## src/rtl/mem_arbiter.sv

```systemverilog
// Round-robin arbiter sharing one single-port synchronous memory among NUM_REQ requesters.
// Define MEM_ARB_TIMEOUT_EN to add the WAIT-state watchdog (drives req_err).
module mem_arbiter #(
   parameter int NUM_REQ    = 4,
   parameter int WIDTH      = 8,
   parameter int DEPTH      = 256,
   parameter int ADDR_WIDTH = $clog2(DEPTH),
   parameter int TIMEOUT    = 16
) (
   input  logic                          clk,
   input  logic                          res,
   input  logic [NUM_REQ-1:0]            req_valid,
   input  logic [NUM_REQ-1:0]            req_wr_rd,
   input  logic [NUM_REQ*ADDR_WIDTH-1:0] req_addr,
   input  logic [NUM_REQ*WIDTH-1:0]      req_wdata,
   output logic [NUM_REQ-1:0]            req_ready,
   output logic [WIDTH-1:0]              req_rdata,
   output logic [NUM_REQ-1:0]            req_err,
   output logic                          busy,
   output logic [$clog2(NUM_REQ)-1:0]    grant_id,
   output logic                          mem_valid,
   output logic                          mem_wr_rd,
   output logic [ADDR_WIDTH-1:0]         mem_addr,
   output logic [WIDTH-1:0]              mem_wdata,
   input  logic [WIDTH-1:0]              mem_rdata,
   input  logic                          mem_ready
);

   localparam int GW = $clog2(NUM_REQ);

   if (NUM_REQ < 2 || NUM_REQ > 16 || TIMEOUT < 2) begin : g_bad_params
      $error("mem_arbiter: parameter out of range");
   end

   typedef enum logic [1:0] {IDLE, ISSUE, WAIT, DONE} state_t;

   state_t                 state_q, state_d;
   logic [GW-1:0]          last_grant_q, last_grant_d;
   logic [GW-1:0]          grant_id_q, grant_id_d;
   logic                   busy_q, busy_d;
   logic                   mem_valid_q, mem_valid_d;
   logic                   mem_wr_rd_q, mem_wr_rd_d;
   logic [ADDR_WIDTH-1:0]  mem_addr_q, mem_addr_d;
   logic [WIDTH-1:0]       mem_wdata_q, mem_wdata_d;
   logic [NUM_REQ-1:0]     req_ready_q, req_ready_d;
   logic [WIDTH-1:0]       req_rdata_q, req_rdata_d;

   logic                   found;
   logic [GW-1:0]          win;
   logic                   win_wr;
   logic [ADDR_WIDTH-1:0]  win_addr;
   logic [WIDTH-1:0]       win_wdata;

   // Two passes: indices above last_grant first, then wrap to 0..last_grant.
   always_comb begin
      found     = 1'b0;
      win       = '0;
      win_wr    = 1'b0;
      win_addr  = '0;
      win_wdata = '0;
      for (int j = 0; j < NUM_REQ; j++) begin
         if (!found && req_valid[j] && j > int'(last_grant_q)) begin
            found     = 1'b1;
            win       = GW'(j);
            win_wr    = req_wr_rd[j];
            win_addr  = req_addr[j*ADDR_WIDTH +: ADDR_WIDTH];
            win_wdata = req_wdata[j*WIDTH +: WIDTH];
         end
      end
      for (int j = 0; j < NUM_REQ; j++) begin
         if (!found && req_valid[j] && j <= int'(last_grant_q)) begin
            found     = 1'b1;
            win       = GW'(j);
            win_wr    = req_wr_rd[j];
            win_addr  = req_addr[j*ADDR_WIDTH +: ADDR_WIDTH];
            win_wdata = req_wdata[j*WIDTH +: WIDTH];
         end
      end
   end

`ifdef MEM_ARB_TIMEOUT_EN
   localparam int CW = (TIMEOUT > 2) ? $clog2(TIMEOUT) : 1;

   logic [CW-1:0]      tmo_cnt_q, tmo_cnt_d;
   logic [NUM_REQ-1:0] req_err_q, req_err_d;
   logic               tmo_hit;

   assign tmo_hit = (tmo_cnt_q == CW'(TIMEOUT - 1));

   // Cleared while in ISSUE so it starts at zero on WAIT entry.
   always_comb begin
      tmo_cnt_d = '0;
      if (state_q == WAIT) tmo_cnt_d = tmo_cnt_q + 1'b1;
   end

   always_ff @(posedge clk or negedge res) begin
      if (!res) begin
         tmo_cnt_q <= '0;
         req_err_q <= '0;
      end else begin
         tmo_cnt_q <= tmo_cnt_d;
         req_err_q <= req_err_d;
      end
   end

   assign req_err = req_err_q;
`else
   assign req_err = '0;
`endif

   always_comb begin
      state_d      = state_q;
      last_grant_d = last_grant_q;
      grant_id_d   = grant_id_q;
      mem_valid_d  = 1'b0;
      mem_wr_rd_d  = mem_wr_rd_q;
      mem_addr_d   = mem_addr_q;
      mem_wdata_d  = mem_wdata_q;
      req_ready_d  = '0;
      req_rdata_d  = '0;
`ifdef MEM_ARB_TIMEOUT_EN
      req_err_d    = '0;
`endif
      unique case (state_q)
         IDLE: begin
            if (found) begin
               state_d     = ISSUE;
               grant_id_d  = win;
               mem_valid_d = 1'b1;
               mem_wr_rd_d = win_wr;
               mem_addr_d  = win_addr;
               mem_wdata_d = win_wdata;
            end
         end
         ISSUE: state_d = WAIT;
         WAIT: begin
            if (mem_ready) begin
               state_d      = DONE;
               req_ready_d  = NUM_REQ'(1) << grant_id_q;
               req_rdata_d  = mem_wr_rd_q ? '0 : mem_rdata;
               last_grant_d = grant_id_q;
            end
`ifdef MEM_ARB_TIMEOUT_EN
            else if (tmo_hit) begin
               state_d      = DONE;
               req_ready_d  = NUM_REQ'(1) << grant_id_q;
               req_err_d    = NUM_REQ'(1) << grant_id_q;
               last_grant_d = grant_id_q;
            end
`endif
         end
         DONE: state_d = IDLE;
         default: state_d = IDLE;
      endcase
      busy_d = (state_d != IDLE);
   end

   always_ff @(posedge clk or negedge res) begin
      if (!res) begin
         state_q      <= IDLE;
         last_grant_q <= GW'(NUM_REQ - 1);
         grant_id_q   <= '0;
         busy_q       <= 1'b0;
         mem_valid_q  <= 1'b0;
         mem_wr_rd_q  <= 1'b0;
         mem_addr_q   <= '0;
         mem_wdata_q  <= '0;
         req_ready_q  <= '0;
         req_rdata_q  <= '0;
      end else begin
         state_q      <= state_d;
         last_grant_q <= last_grant_d;
         grant_id_q   <= grant_id_d;
         busy_q       <= busy_d;
         mem_valid_q  <= mem_valid_d;
         mem_wr_rd_q  <= mem_wr_rd_d;
         mem_addr_q   <= mem_addr_d;
         mem_wdata_q  <= mem_wdata_d;
         req_ready_q  <= req_ready_d;
         req_rdata_q  <= req_rdata_d;
      end
   end

   assign req_ready = req_ready_q;
   assign req_rdata = req_rdata_q;
   assign busy      = busy_q;
   assign grant_id  = grant_id_q;
   assign mem_valid = mem_valid_q;
   assign mem_wr_rd = mem_wr_rd_q;
   assign mem_addr  = mem_addr_q;
   assign mem_wdata = mem_wdata_q;

endmodule

```

## config.mk

```make
export PLATFORM = asap7
export DESIGN_NAME = mem_arbiter
export DESIGN_NICKNAME = d
export VERILOG_FILES = /design/src/rtl/mem_arbiter.sv
export SDC_FILE = /design/constraint.sdc
export NUM_CORES = 1
export LEC_CHECK = 0
export BUFFER_PORTS_ARGS = -buffer_cell BUFx2_ASAP7_75t_R
export CORE_ASPECT_RATIO = 1.5
export CORE_MARGIN = 1
export CORE_UTILIZATION = 30
export CORNER = TC
export CTS_CLUSTER_SIZE = 20
export DETAILED_ROUTE_END_ITERATION = 16
export PLACE_DENSITY_LB_ADDON = 0.3
export SYNTH_ARGS = -nofsm -noshare
export SYNTH_HDL_FRONTEND = slang
export SYNTH_SLANG_ARGS = --single-unit
```

## constraint.sdc

```tcl
# times in ps, capacitances in fF
create_clock -name clk -period 300 [get_ports clk]
set_input_delay 15 -clock clk [delete_from_list [all_inputs] [get_ports clk]]
set_output_delay 15 -clock clk [all_outputs]
set_load 2 [all_outputs]
```

# == Yosys cells after proc, flatten, opt, wreduce, memory -nomap -nowiden ==
# Cells that the tools add are included.
# classes
order_cmp,6
n_eq_ne,3
n_shift,1
n_mux,45
reduce_logical,22
# op_table
cell,count
$mux W8,17
$mux W1,17
$mux W2,8
$logic_and A1 B1 Y1,12
$mux W4,2
$pmux W2 S4,1
$logic_not A1 Y1,6
$eq A2 B2 Y1 const B,2
$gt A2 B2 Y1 const A,2
$le A2 B2 Y1 const A,2
$reduce_and A2 Y1,2
$shl A1 B2 Y4 const A,1
$eq A2 B1 Y1 const B,1
$gt A1 B2 Y1 const A,1
$le A1 B2 Y1 const A,1
$logic_not A2 Y1,1
$reduce_bool A2 Y1,1
# totals
input_bits,83
register_bits,37
output_inout_bits,37

# == Longest topological paths before layout ==
# Gate-level depths: netlist (run 1).
# logic_depth
ltp_word,29
mapped_depth,7
depth_no_buf,4

# == Worst setup path before layout (run 1) ==
# OpenSTA, ideal clock, no wires.
# synth_timing
kind,register -> register
startpoint,reg last_grant_q[1]
endpoint,"reg mem_addr_q[0], in the netlist mem_addr[0]"
setup_time_ps,19.2
slack_ps,31.4
stages_incl_launch_ff,7
t_required_ps,280.8
n_path_buf,2
arrival_ps,249.4
cell_sequence,DFFASRHQNx1 > BUFx3 > OA21x2 > OA21x2 > BUFx2 > AO222x2 > OA31x2
# synth_via
elab_chain_len,27
elab_cells_between_ends,39
cone_classes,order compare: 6; mux: 14; reduce/logical: 19
# synth_rtl
element,line,rtl
from (decl),38,"logic [GW-1:0] last_grant_q, last_grant_d;"
from (signal assigned),161,last_grant_q <= GW'(NUM_REQ - 1);
from (signal assigned),172,last_grant_q <= last_grant_d;
$gt A1 B2 Y1,62,if (!found && req_valid[j] && j > int'(last_grant_q)) begin
$logic_and A1 B1 Y1,62,
$mux W1,62,
$logic_not A1 Y1,62,
$logic_and A1 B1 Y1 (2 in a row),62,
$mux W1,62,
$logic_not A1 Y1,62,
$logic_and A1 B1 Y1 (2 in a row),62,
[7 not listed],-,
$mux W1,71,if (!found && req_valid[j] && j <= int'(last_grant_q)) begin
$logic_not A1 Y1,71,
$logic_and A1 B1 Y1 (2 in a row),71,
$mux W1,71,
$logic_not A1 Y1,71,
$logic_and A1 B1 Y1 (2 in a row),71,
$mux W1,71,
$reduce_and A2 Y1 (no source line),-,
to (signal assigned),177,mem_addr_q <= mem_addr_d;
to (decl),43,"logic [ADDR_WIDTH-1:0] mem_addr_q, mem_addr_d;"
# Parallel ways exist; a longest one is shown, timed or not.
# A chain may end at the register's enable or synchronous reset.

# == Worst setup path after layout (run 1) ==
# layout_timing
startpoint,reg last_grant_q[0]
endpoint,"reg mem_wdata_q[5], in the netlist mem_wdata[5]"
# layout_via
elab_chain_len,27
elab_cells_between_ends,39
cone_classes,order compare: 6; mux: 14; reduce/logical: 19
# layout_rtl
element,line,rtl
$gt A1 B2 Y1,62,
$logic_and A1 B1 Y1,62,
$mux W1,62,
$logic_not A1 Y1,62,
$logic_and A1 B1 Y1 (2 in a row),62,
$mux W1,62,
$logic_not A1 Y1,62,
$logic_and A1 B1 Y1 (2 in a row),62,
[7 not listed],-,
$mux W1,71,
$logic_not A1 Y1,71,
$logic_and A1 B1 Y1 (2 in a row),71,
$mux W1,71,
$logic_not A1 Y1,71,
$logic_and A1 B1 Y1 (2 in a row),71,
$mux W1,71,
$reduce_and A2 Y1 (no source line),-,
to (signal assigned),178,mem_wdata_q <= mem_wdata_d;
to (decl),44,"logic [WIDTH-1:0] mem_wdata_q, mem_wdata_d;"
# Parallel ways exist; a longest one is shown, timed or not.

==> impl_metrics.ini, run 1 <==
[run_status]
outcome = finished clean

[detailed_routing]
dr_total_vias = 3559
drc = 0
drtPass1Iterations = 4
wl_per_cell_um = 2.05
via_per_inst = 6.42
ant_nets = 0
wirelength_mm = 1.14
drt_iter0_drc = 133

[critical_path]
crit_required_ps = 338
r2r_start = last_grant_q[0]
critPathKind = reg -> reg
cp-start-kind = register
crit_arrival_ps = 324
cp_max_fo = 18
crit_path_start = last_grant_q[0]
worstSetupEndpointType = register

[global_route]
grt_pass1_vias = 3410
grt_max_degree = 39
grt_overflow = 0
grt_pass1_wl_mm = 1.73
grt.total_usage_pct = 7.35

[timing]
setup_viol = 0
tightest_slew_ps = 141
final_hold_viol_count = 0
slew_headroom_pct = 56.0
period_minus_slack_ps = 286
period_share_pct = 95.4
grt_setup_unrepaired = no
finClkSkew_ps = 3.15
fin_tns_setup_ps = 0
final-max-slew-violation-count = 0
max_freq_mhz = 3500
fin_hold_ws_ps = 8.07

[layout]
layout_commonest_cell = BUFx2
nets = 533
regArea_um2 = 14.0
area.growth.synth_to_final_pct = 33.8
nFillCells = 700
layout-drive-gt1-share_pct = 48.9
diodes = 0
fin_area_um2 = 53.6
multi_input_area_um2 = 21.3
final_cell_mix = 138 x BUFx2, 47 x AND3x1, 39 x INVx1

[cts]
clk_pin_slew_ps = 21
cts-resized-gates = 0
clock_latency_ps = 55
cts_tree = built
hold_buffers = 22
cts_max_level = 2
clock_path_buffers = 2
post-cts-setup-buffers = 0
cts_root_buf = BUFx4
clock-sinks = 37
cts_inserted_buffers = 5

[yosys]
ys_seq_area_share_pct = 35.0
synthDistinctLibCells = 29
syn_inst = 289
synth_area_um2 = 40.0
synth.avg_cell_area_um2 = 0.139
ys_warn_count = 1
ys_ff_latch = 37

[floorplan]
core_um2 = 132
rows = 52
start_util_pct = 30.3
die_area_um2 = 185
ioPinCount = 120
die_y_um = 16.1
die_w_um = 11.4

[power_and_ir_drop]
powerDensity_nw_per_um2 = 16200
ir_drop_mv = 3.63
total_power_uw = 867
p_leak_uw = 0.0357

[min_path]
worstHoldStart = mem_rdata[5]
min_path_type = in -> reg

[placed_design]
io_buffers = 115
gp_congestion = 0.530
place_area_um2 = 51.2
dpl.hpwl_um = 847

[run]
cap_viol_max_count = 0
-- stage by stage --
step	setup WS [ps]	std cells	utilization, %
floorplan	31.4	328	-
global placement	23.5	525	38.8
detailed placement	14.6	525	38.8
CTS	12.3	554	40.6
global route	4.75	554	40.6
finish	13.9	554	40.6
-- logic make-up after synthesis --
| logic type | synth area share, % |
|---|---|
| AOI/OAI and AO/OA | 31.3 |
| xor gates and xnor gates | 0.401 |
| buffers and inverters | 11.4 |
| DFF | 35.0 |
| other | 0.218 |
| and+or+nand+nor | 21.6 |
-- area by class of cell --
type	count	share of cell area [%]
multi-input cells	179	39.9
flip-flops and latches	37	26.2
repair buffers	146	20.2
well taps	104	5.66
tie cells	41	3.35
inverters	40	3.29
clock buffers	7	1.42
-- critical path, stage by stage, from the launching register on --
cell	delay (ps)
DFFASRHQNx1	92
NAND2x1	87
AO21x1	32
AO221x1	27
OA31x2	26
-- power by group --
group          total [uW]  internal, uW  switching [uW]  leakage (uW)
sequential            272           217            54.9       0.00631
clock                90.4          44.6            45.8      0.000904
combinational         505           254             251        0.0285
total                 867           516             352        0.0357
-- sequential cells by signal, indices dropped and copies added (netlist names) --
register / count
mem_addr: 8
mem_wdata: 8
req_rdata: 8
req_ready: 4
grant_id: 2
last_grant_q: 2
state_q: 2
busy: 1
mem_valid: 1
mem_wr_rd: 1
-- synth_stat cells --
library cell	count	area share, %
TIELOx1	1	0.11
INVx1	39	4.3
NOR2x2	1	0.36
OA211x2	2	0.58
NAND3x1	1	0.40
OA21x2	5	1.3
XOR2x2	1	0.40
INVx2	1	0.15
BUFx12f	1	0.66
BUFx6f	4	1.5
BUFx2	21	3.8
AND3x1	47	10
OR2x2	3	0.66
AO221x1	19	6.9
AO222x2	17	7.4
DFFASRHQNx1	37	35
OA31x2	17	9.3
AO32x1	1	0.29
OR4x1	1	0.25
AOI21x1	3	0.87
OAI21x1	1	0.29
AND5x2	1	0.73
NAND2x1	21	4.6
BUFx3	5	1.1
AND2x2	18	3.9
OA222x2	1	0.44
AO21x1	18	3.9
TIEHIx1	1	0.11
NOR3x1	1	0.40
-- path summary, 6_finish.rpt --
path / to / slack, ps / depth (start not counted)
max: mem_wdata[5] / 14 / 4
min: req_rdata[5] / 8 / 4
max reg2reg: mem_wdata[5] / 14 / 4
min reg2reg: req_ready[1] / 72 / 1
max in group asynchronous: mem_wdata[5] / 203 / 6
min in group asynchronous: last_grant_q[0] / 16 / 5
-- per-layer routing --
| metal | wire (um) | up-vias | global-route usage, % |
|---|---|---|---|
| M7 | 0 | - | 0 |
| M6 | 0 | 0 | 0 |
| M5 | 73 | 0 | 3.08 |
| M4 | 91 | 92 | 1.71 |
| M3 | 592 | 279 | 16.3 |
| M2 | 379 | 1864 | 14.4 |
| M1 | - | 1324 | - |
No activity file was read; power rests on OpenSTA's default activity.
==> run 2: changes to the inputs <==
--- a/config.mk
+++ b/config.mk
@@ -5,6 +5,7 @@
 export SDC_FILE = /design/constraint.sdc
 export NUM_CORES = 1
 export LEC_CHECK = 0
+export ABC_AREA = 1
 export BUFFER_PORTS_ARGS = -buffer_cell BUFx2_ASAP7_75t_R
 export CORE_ASPECT_RATIO = 1.5
 export CORE_MARGIN = 1
==> impl_metrics.ini, run 2 <==
[floorplan]
start_util_pct = 30.4
die_y_um = 18.3
rows = 60
core_um2 = 175
ioPinCount = 120
die_area_um2 = 236
die_w_um = 12.9

[layout]
area.growth.synth_to_final_pct = 33.2
layout_commonest_cell = BUFx2
regArea_um2 = 14.0
nFillCells = 931
final_cell_mix = 132 x BUFx2, 93 x INVx1, 81 x NAND2x1
nets = 714
multi_input_area_um2 = 32.2
layout-drive-gt1-share_pct = 31.3
diodes = 0

[global_route]
grt_max_degree = 38
grt_pass1_vias = 4335
grt_overflow = 0
grt.total_usage_pct = 6.93
grt_pass1_wl_mm = 2.09

[critical_path]
cp-start-kind = register
crit_required_ps = 340
slowest_delay_ps = 82
crit_chain = BUFx3 -> OAI21x1 -> INVx5 -> NOR2x2 -> NAND2x2 -> NOR2x2 -> BUFx6f -> NAND3x1 -> NAND2x1 -> OAI21x1 -> NAND2x2
worstSetupEndpointType = register
cp_max_fo = 5
critPathKind = reg -> reg
regToRegEndpoint = mem_addr[5]
crit_buf_inv = 3
crit_family = simple AND/OR/NAND/NOR gates
crit_arrival_ps = 350
r2r_start = last_grant_q[1]
regToRegSetupSlack_ps = -11
rr_worst_depth = 11
slowest_stage = DFFASRHQNx1

[yosys]
yosysMostFrequentCell = INVx1
async_flop_share_pct = 100
synth.avg_cell_area_um2 = 0.119
ys_warn_count = 1
synthDistinctLibCells = 24
synth_area_um2 = 53.2
ys_seq_area_share_pct = 26.3
netlist_top_cells_count = 94 x INVx1, 81 x NAND2x1, 55 x NOR2x1, 39 x OAI21x1, 37 x DFFASRHQNx1
yosys-top-cells-area = DFFASRHQNx1 26%, NAND2x1 13%, NAND3x1 11%
synth.top_cell.area_share_pct = 26.3
syn_inst = 446
ys_ff_latch = 37
synth_ff_type = DFFASRHQNx1
synth_area_leader_cell = DFFASRHQNx1

[run_status]
outcome = finished, violations left
violations = hold timing, setup timing

[detailed_routing]
drc = 0
wl_m3_um = 730
ant_nets = 0
wirelength_mm = 1.31
wl_per_cell_um = 1.74
wl_m4_um = 73
dr_total_vias = 4075
drtPass1Iterations = 2
drt_iter0_drc = 27
via_per_inst = 5.42
wl_m2_um = 417

[run]
cap_viol_max_count = 0

[cts]
clock_latency_ps = 56
clock-sinks = 37
cts_root_buf = BUFx4
clk_pin_slew_ps = 23
clock_path_buffers = 2
cts_max_level = 2
cts_inserted_buffers = 5
cts_tree = built

[power_and_ir_drop]
total_power_uw = 1030
power.switching_uw = 477
p_leak_uw = 0.0487
p_clk_share_pct = 11.2
p_int_uw = 548
swShare_pct = 46.5
combPwrFrac_pct = 66.5
ir_drop_mv = 5.53
powerDensity_nw_per_um2 = 14500
power_frac_seq_pct = 22.4

[timing]
grt_setup_unrepaired = yes
final_hold_viol_count = 3
finClkSkew_ps = 3.87
slew_headroom_pct = 44.0
period_share_pct = 104
max_freq_mhz = 3220
tightest_slew_ps = 179
setup_viol = 19
period_minus_slack_ps = 311
final-max-slew-violation-count = 0
setup_ws_ps = -10.6
fin_hold_ws_ps = -3.22

[placed_design]
pre_cts_slack_ps = -19.6
io_buffers = 115
gp_congestion = 0.510
dpl.hpwl_mm = 1.05

[min_path]
min_path_type = in -> async
run 2: cell count changes in the layout (fill, tap and decap cells not counted), moves of 17 or more:
| cell | previous run | this run |
|---|---|---|
| NAND2x1 | 21 | 81 |
| NOR2x1 | 0 | 55 |
| INVx1 | 39 | 93 |
| OAI21x1 | 1 | 39 |
| NAND3x1 | 1 | 35 |
| AND3x1 | 47 | 14 |
| NOR3x1 | 1 | 34 |
| AO221x1 | 19 | 0 |
| AO222x2 | 17 | 0 |
| BUFx6f | 1 | 18 |
| OA31x2 | 17 | 0 |
run 2: worst reg2reg max path, stage delays in order (launching register included):
cell and delay (ps):
DFFASRHQNx1 82, BUFx3 31, OAI21x1 25, INVx5 16, NOR2x2 22, NAND2x2 14
NOR2x2 20, BUFx6f 27, NAND3x1 12, NAND2x1 17, OAI21x1 17, NAND2x2 13
run 2: metrics by stage:
| stage | setup TNS, ps | hold slack (ps) | instances | cell area [um^2] | utilization [%] |
|---|---|---|---|---|---|
| after CTS | -121 | 1.08 | 751 | 70.5 | 40.3 |
| after global placement | -210 | 35.7 | 719 | 67.1 | 38.4 |
| final | -135 | -3.22 | 752 | 70.9 | 40.6 |
| after global routing | -350 | 0.365 | 752 | 70.9 | 40.6 |
| after floorplan | -189 | -11.7 | 485 | 55.1 | - |
| after detailed placement | -319 | 35.4 | 719 | 67.1 | 38.4 |
run 2: final cells by class:
class | instances | share of cell area (%)
multi-input combinational | 283 | 45.4
timing repair buffer | 168 | 19.9
sequential | 37 | 19.8
inverter | 95 | 5.96
tap | 120 | 4.93
tie | 41 | 2.53
clock buffer | 8 | 1.50
run 2: power groups by stage:
stage | combinational, uW | sequential (uW) | clock (uW)
after floorplan | 508 | 225 | 0
after global placement | 645 | 233 | 0
after detailed placement | 650 | 234 | 0
after CTS | 682 | 230 | 117
after global routing | 721 | 233 | 120
final | 681 | 229 | 115
run 2: how the worst max path moves through the flow:
stage,start,end,slack [ps],cells past startpoint
floorplan,last_grant_q[1],mem_addr[2],-19,12
global placement,last_grant_q[1],mem_wdata[4],-13,10
detailed placement,last_grant_q[1],mem_wdata[4],-20,10
CTS,last_grant_q[1],mem_addr[4],-9,11
global route,last_grant_q[1],mem_wdata[5],-21,11
finish,last_grant_q[1],mem_addr[5],-11,11
run 2: what timing repair did:
| action | 4_1_cts | 5_1_grt |
|---|---|---|
| setup buffers | 5 | 0 |
| setup endpoints to repair | 19 | 19 |
| hold buffers | 17 | 0 |
| gates resized for setup | 12 | 8 |
| gates cloned | 2 | 1 |
| pin swaps | 9 | 3 |
| hold endpoints to repair | 43 | 0 |
run 2: cells by family (layout without fill, tap and decap cells):
logic type      Yosys count  after routing  share of synthesized area (%)
buf+inv                 124            271                           13.3
flops                    37             37                           26.3
compound gates           44             44                           9.42
other cells               2             41                          0.164
simple gates            238            238                           50.5
xor+xnor                  1              1                          0.301
run 2: per-layer routing:
metal / up-vias / part of all wire, % / GRT usage [%]
M3: 178 / 56 / 16.4
M4: 79 / 5.6 / 1.44
M1: 1667 / - / -
M6: 0 / 0 / 0
M2: 2151 / 32 / 12.2
M5: 0 / 6.4 / 3.13
M7: - / 0 / 0
==> run 3: changes to the inputs <==
--- a/config.mk
+++ b/config.mk
@@ -5,12 +5,12 @@
 export SDC_FILE = /design/constraint.sdc
 export NUM_CORES = 1
 export LEC_CHECK = 0
-export ABC_AREA = 1
 export BUFFER_PORTS_ARGS = -buffer_cell BUFx2_ASAP7_75t_R
 export CORE_ASPECT_RATIO = 1.5
 export CORE_MARGIN = 1
-export CORE_UTILIZATION = 30
+export CORE_UTILIZATION = 45
 export CORNER = TC
+export CTS_BUF_LIST = BUFx8_ASAP7_75t_R
 export CTS_CLUSTER_SIZE = 20
 export DETAILED_ROUTE_END_ITERATION = 16
 export PLACE_DENSITY_LB_ADDON = 0.3
==> impl_metrics.ini, run 3 (same netlist as run 1, synthesis figures left out) <==
[global_route]
grt_max_degree = 39
grt_overflow = 0
grt_pass1_vias = 3413
grt.total_usage_pct = 9.57
grt_pass1_wl_mm = 1.61

[cts]
cts_tree = built
cts-resized-gates = 0
clock_path_buffers = 2
cts_max_level = 2
clock_latency_ps = 47
clk_pin_slew_ps = 15
cts_root_buf = BUFx8
clock-sinks = 37
cts_inserted_buffers = 5

[placed_design]
dpl.hpwl_um = 764
io_buffers = 115
gp_congestion = 0.502

[detailed_routing]
drt_iter0_drc = 85
via_per_inst = 6.56
drtPass1Iterations = 4
ant_nets = 0
dr_total_vias = 3449
wl_per_cell_um = 1.94
drc = 0
wirelength_mm = 1.02

[layout]
multi_input_area_um2 = 21.3
regArea_um2 = 14.0
nFillCells = 483
finish.utilization_pct = 60.7
nets = 524
area.growth.synth_to_final_pct = 31.8
layout-drive-gt1-share_pct = 47.7
layout_commonest_cell = BUFx2
diodes = 0
final_cell_mix = 129 x BUFx2, 47 x AND3x1, 40 x INVx1

[floorplan]
ioPinCount = 120
core_um2 = 87.0
die_area_um2 = 131
die_w_um = 9.70
die_y_um = 13.6
start_util_pct = 46.0
rows = 42

[timing]
fin_tns_setup_ps = 0
setup_viol = 0
final_hold_viol_count = 0
max_freq_mhz = 3500
final-max-slew-violation-count = 0
finClkSkew_ps = 2.11
slew_headroom_pct = 56.2
tightest_slew_ps = 140
period_minus_slack_ps = 285
grt_setup_unrepaired = no
period_share_pct = 95.1

[power_and_ir_drop]
powerDensity_nw_per_um2 = 16900
p_leak_uw = 0.0358
ir_drop_mv = 4.94

[critical_path]
critPathKind = reg -> reg
crit_required_ps = 330
crit_arrival_ps = 316
regToRegSetupSlack_ps = 15
cp_max_fo = 18
cp-start-kind = register
worstSetupEndpointType = register

[min_path]
min_path_type = in -> reg

[run]
cap_viol_max_count = 0

[run_status]
outcome = finished clean
run 3: cell types whose count changed in the layout (fill, tap and decap cells not counted), moves of 34 or more:
cell     previous run  this run
NAND2x1            81        21
INVx1              93        40
NOR2x1             55         0
OAI21x1            39         1
NAND3x1            35         1
run 3: repair_timing:
item	4_1_cts	5_1_grt
endpoints found under the hold margin	20	0
hold buffers	14	0
setup buffers	0	0
run 3: per-stage QoR:
stage               hold slack (ps)  instance area (um^2)  std cells  power, uW  setup slack [ps]
floorplan                     -11.7                  41.7        328        675              31.4
global placement               25.7                  50.6        504        768              24.2
detailed placement             25.5                  50.6        504        775              19.1
CTS                          0.0179                  52.8        526        896              16.6
global route                  0.299                  52.8        526        927              5.74
finish                        0.442                  52.8        526        894              14.6
run 3: layout make-up:
type / count / share of cell area (%)
tie cells: 41 / 3.40
clock inverters: 2 / 0.221
repair buffers: 137 / 19.4
flip-flops and latches: 37 / 26.6
inverters: 40 / 3.34
well taps: 84 / 4.64
multi-input cells: 179 / 40.5
clock buffers: 6 / 1.99
run 3: final timing paths:
kind,from,endpoint,cells past startpoint
worst min-delay path,mem_rdata[3],req_rdata[3],3
max in group asynchronous,res,last_grant_q[1],3
worst max register to register,last_grant_q[0],mem_addr[6],4
min in group asynchronous,res,mem_addr[0],3
worst min register to register,grant_id[1],req_ready[1],1
worst max-delay path,last_grant_q[0],mem_addr[6],4
run 3: worst max-delay path, stage by stage, from the launching register on:
cell and delay (ps):
DFFASRHQNx1 91, NAND2x1 87, AO21x1 33, AO221x1 29, OA31x2 27
run 3: power by group:
group | leakage (uW) | internal, uW | switching [uW]
Sequential | 0.00631 | 218 | 52.7
Combinational | 0.0279 | 252 | 251
Clock | 0.00153 | 69.7 | 49.8
Total | 0.0358 | 540 | 354
run 3: layer usage:
layer	vias up	routed length [um]	GRT usage (%)	part of all wire (%)
M6	0	0	0	0
M7	-	0	0	0
M4	71	100	2.79	9.8
M2	1808	334	18.9	33
M5	0	69	4.20	6.8
M3	263	515	20.7	50
M1	1307	-	-	-
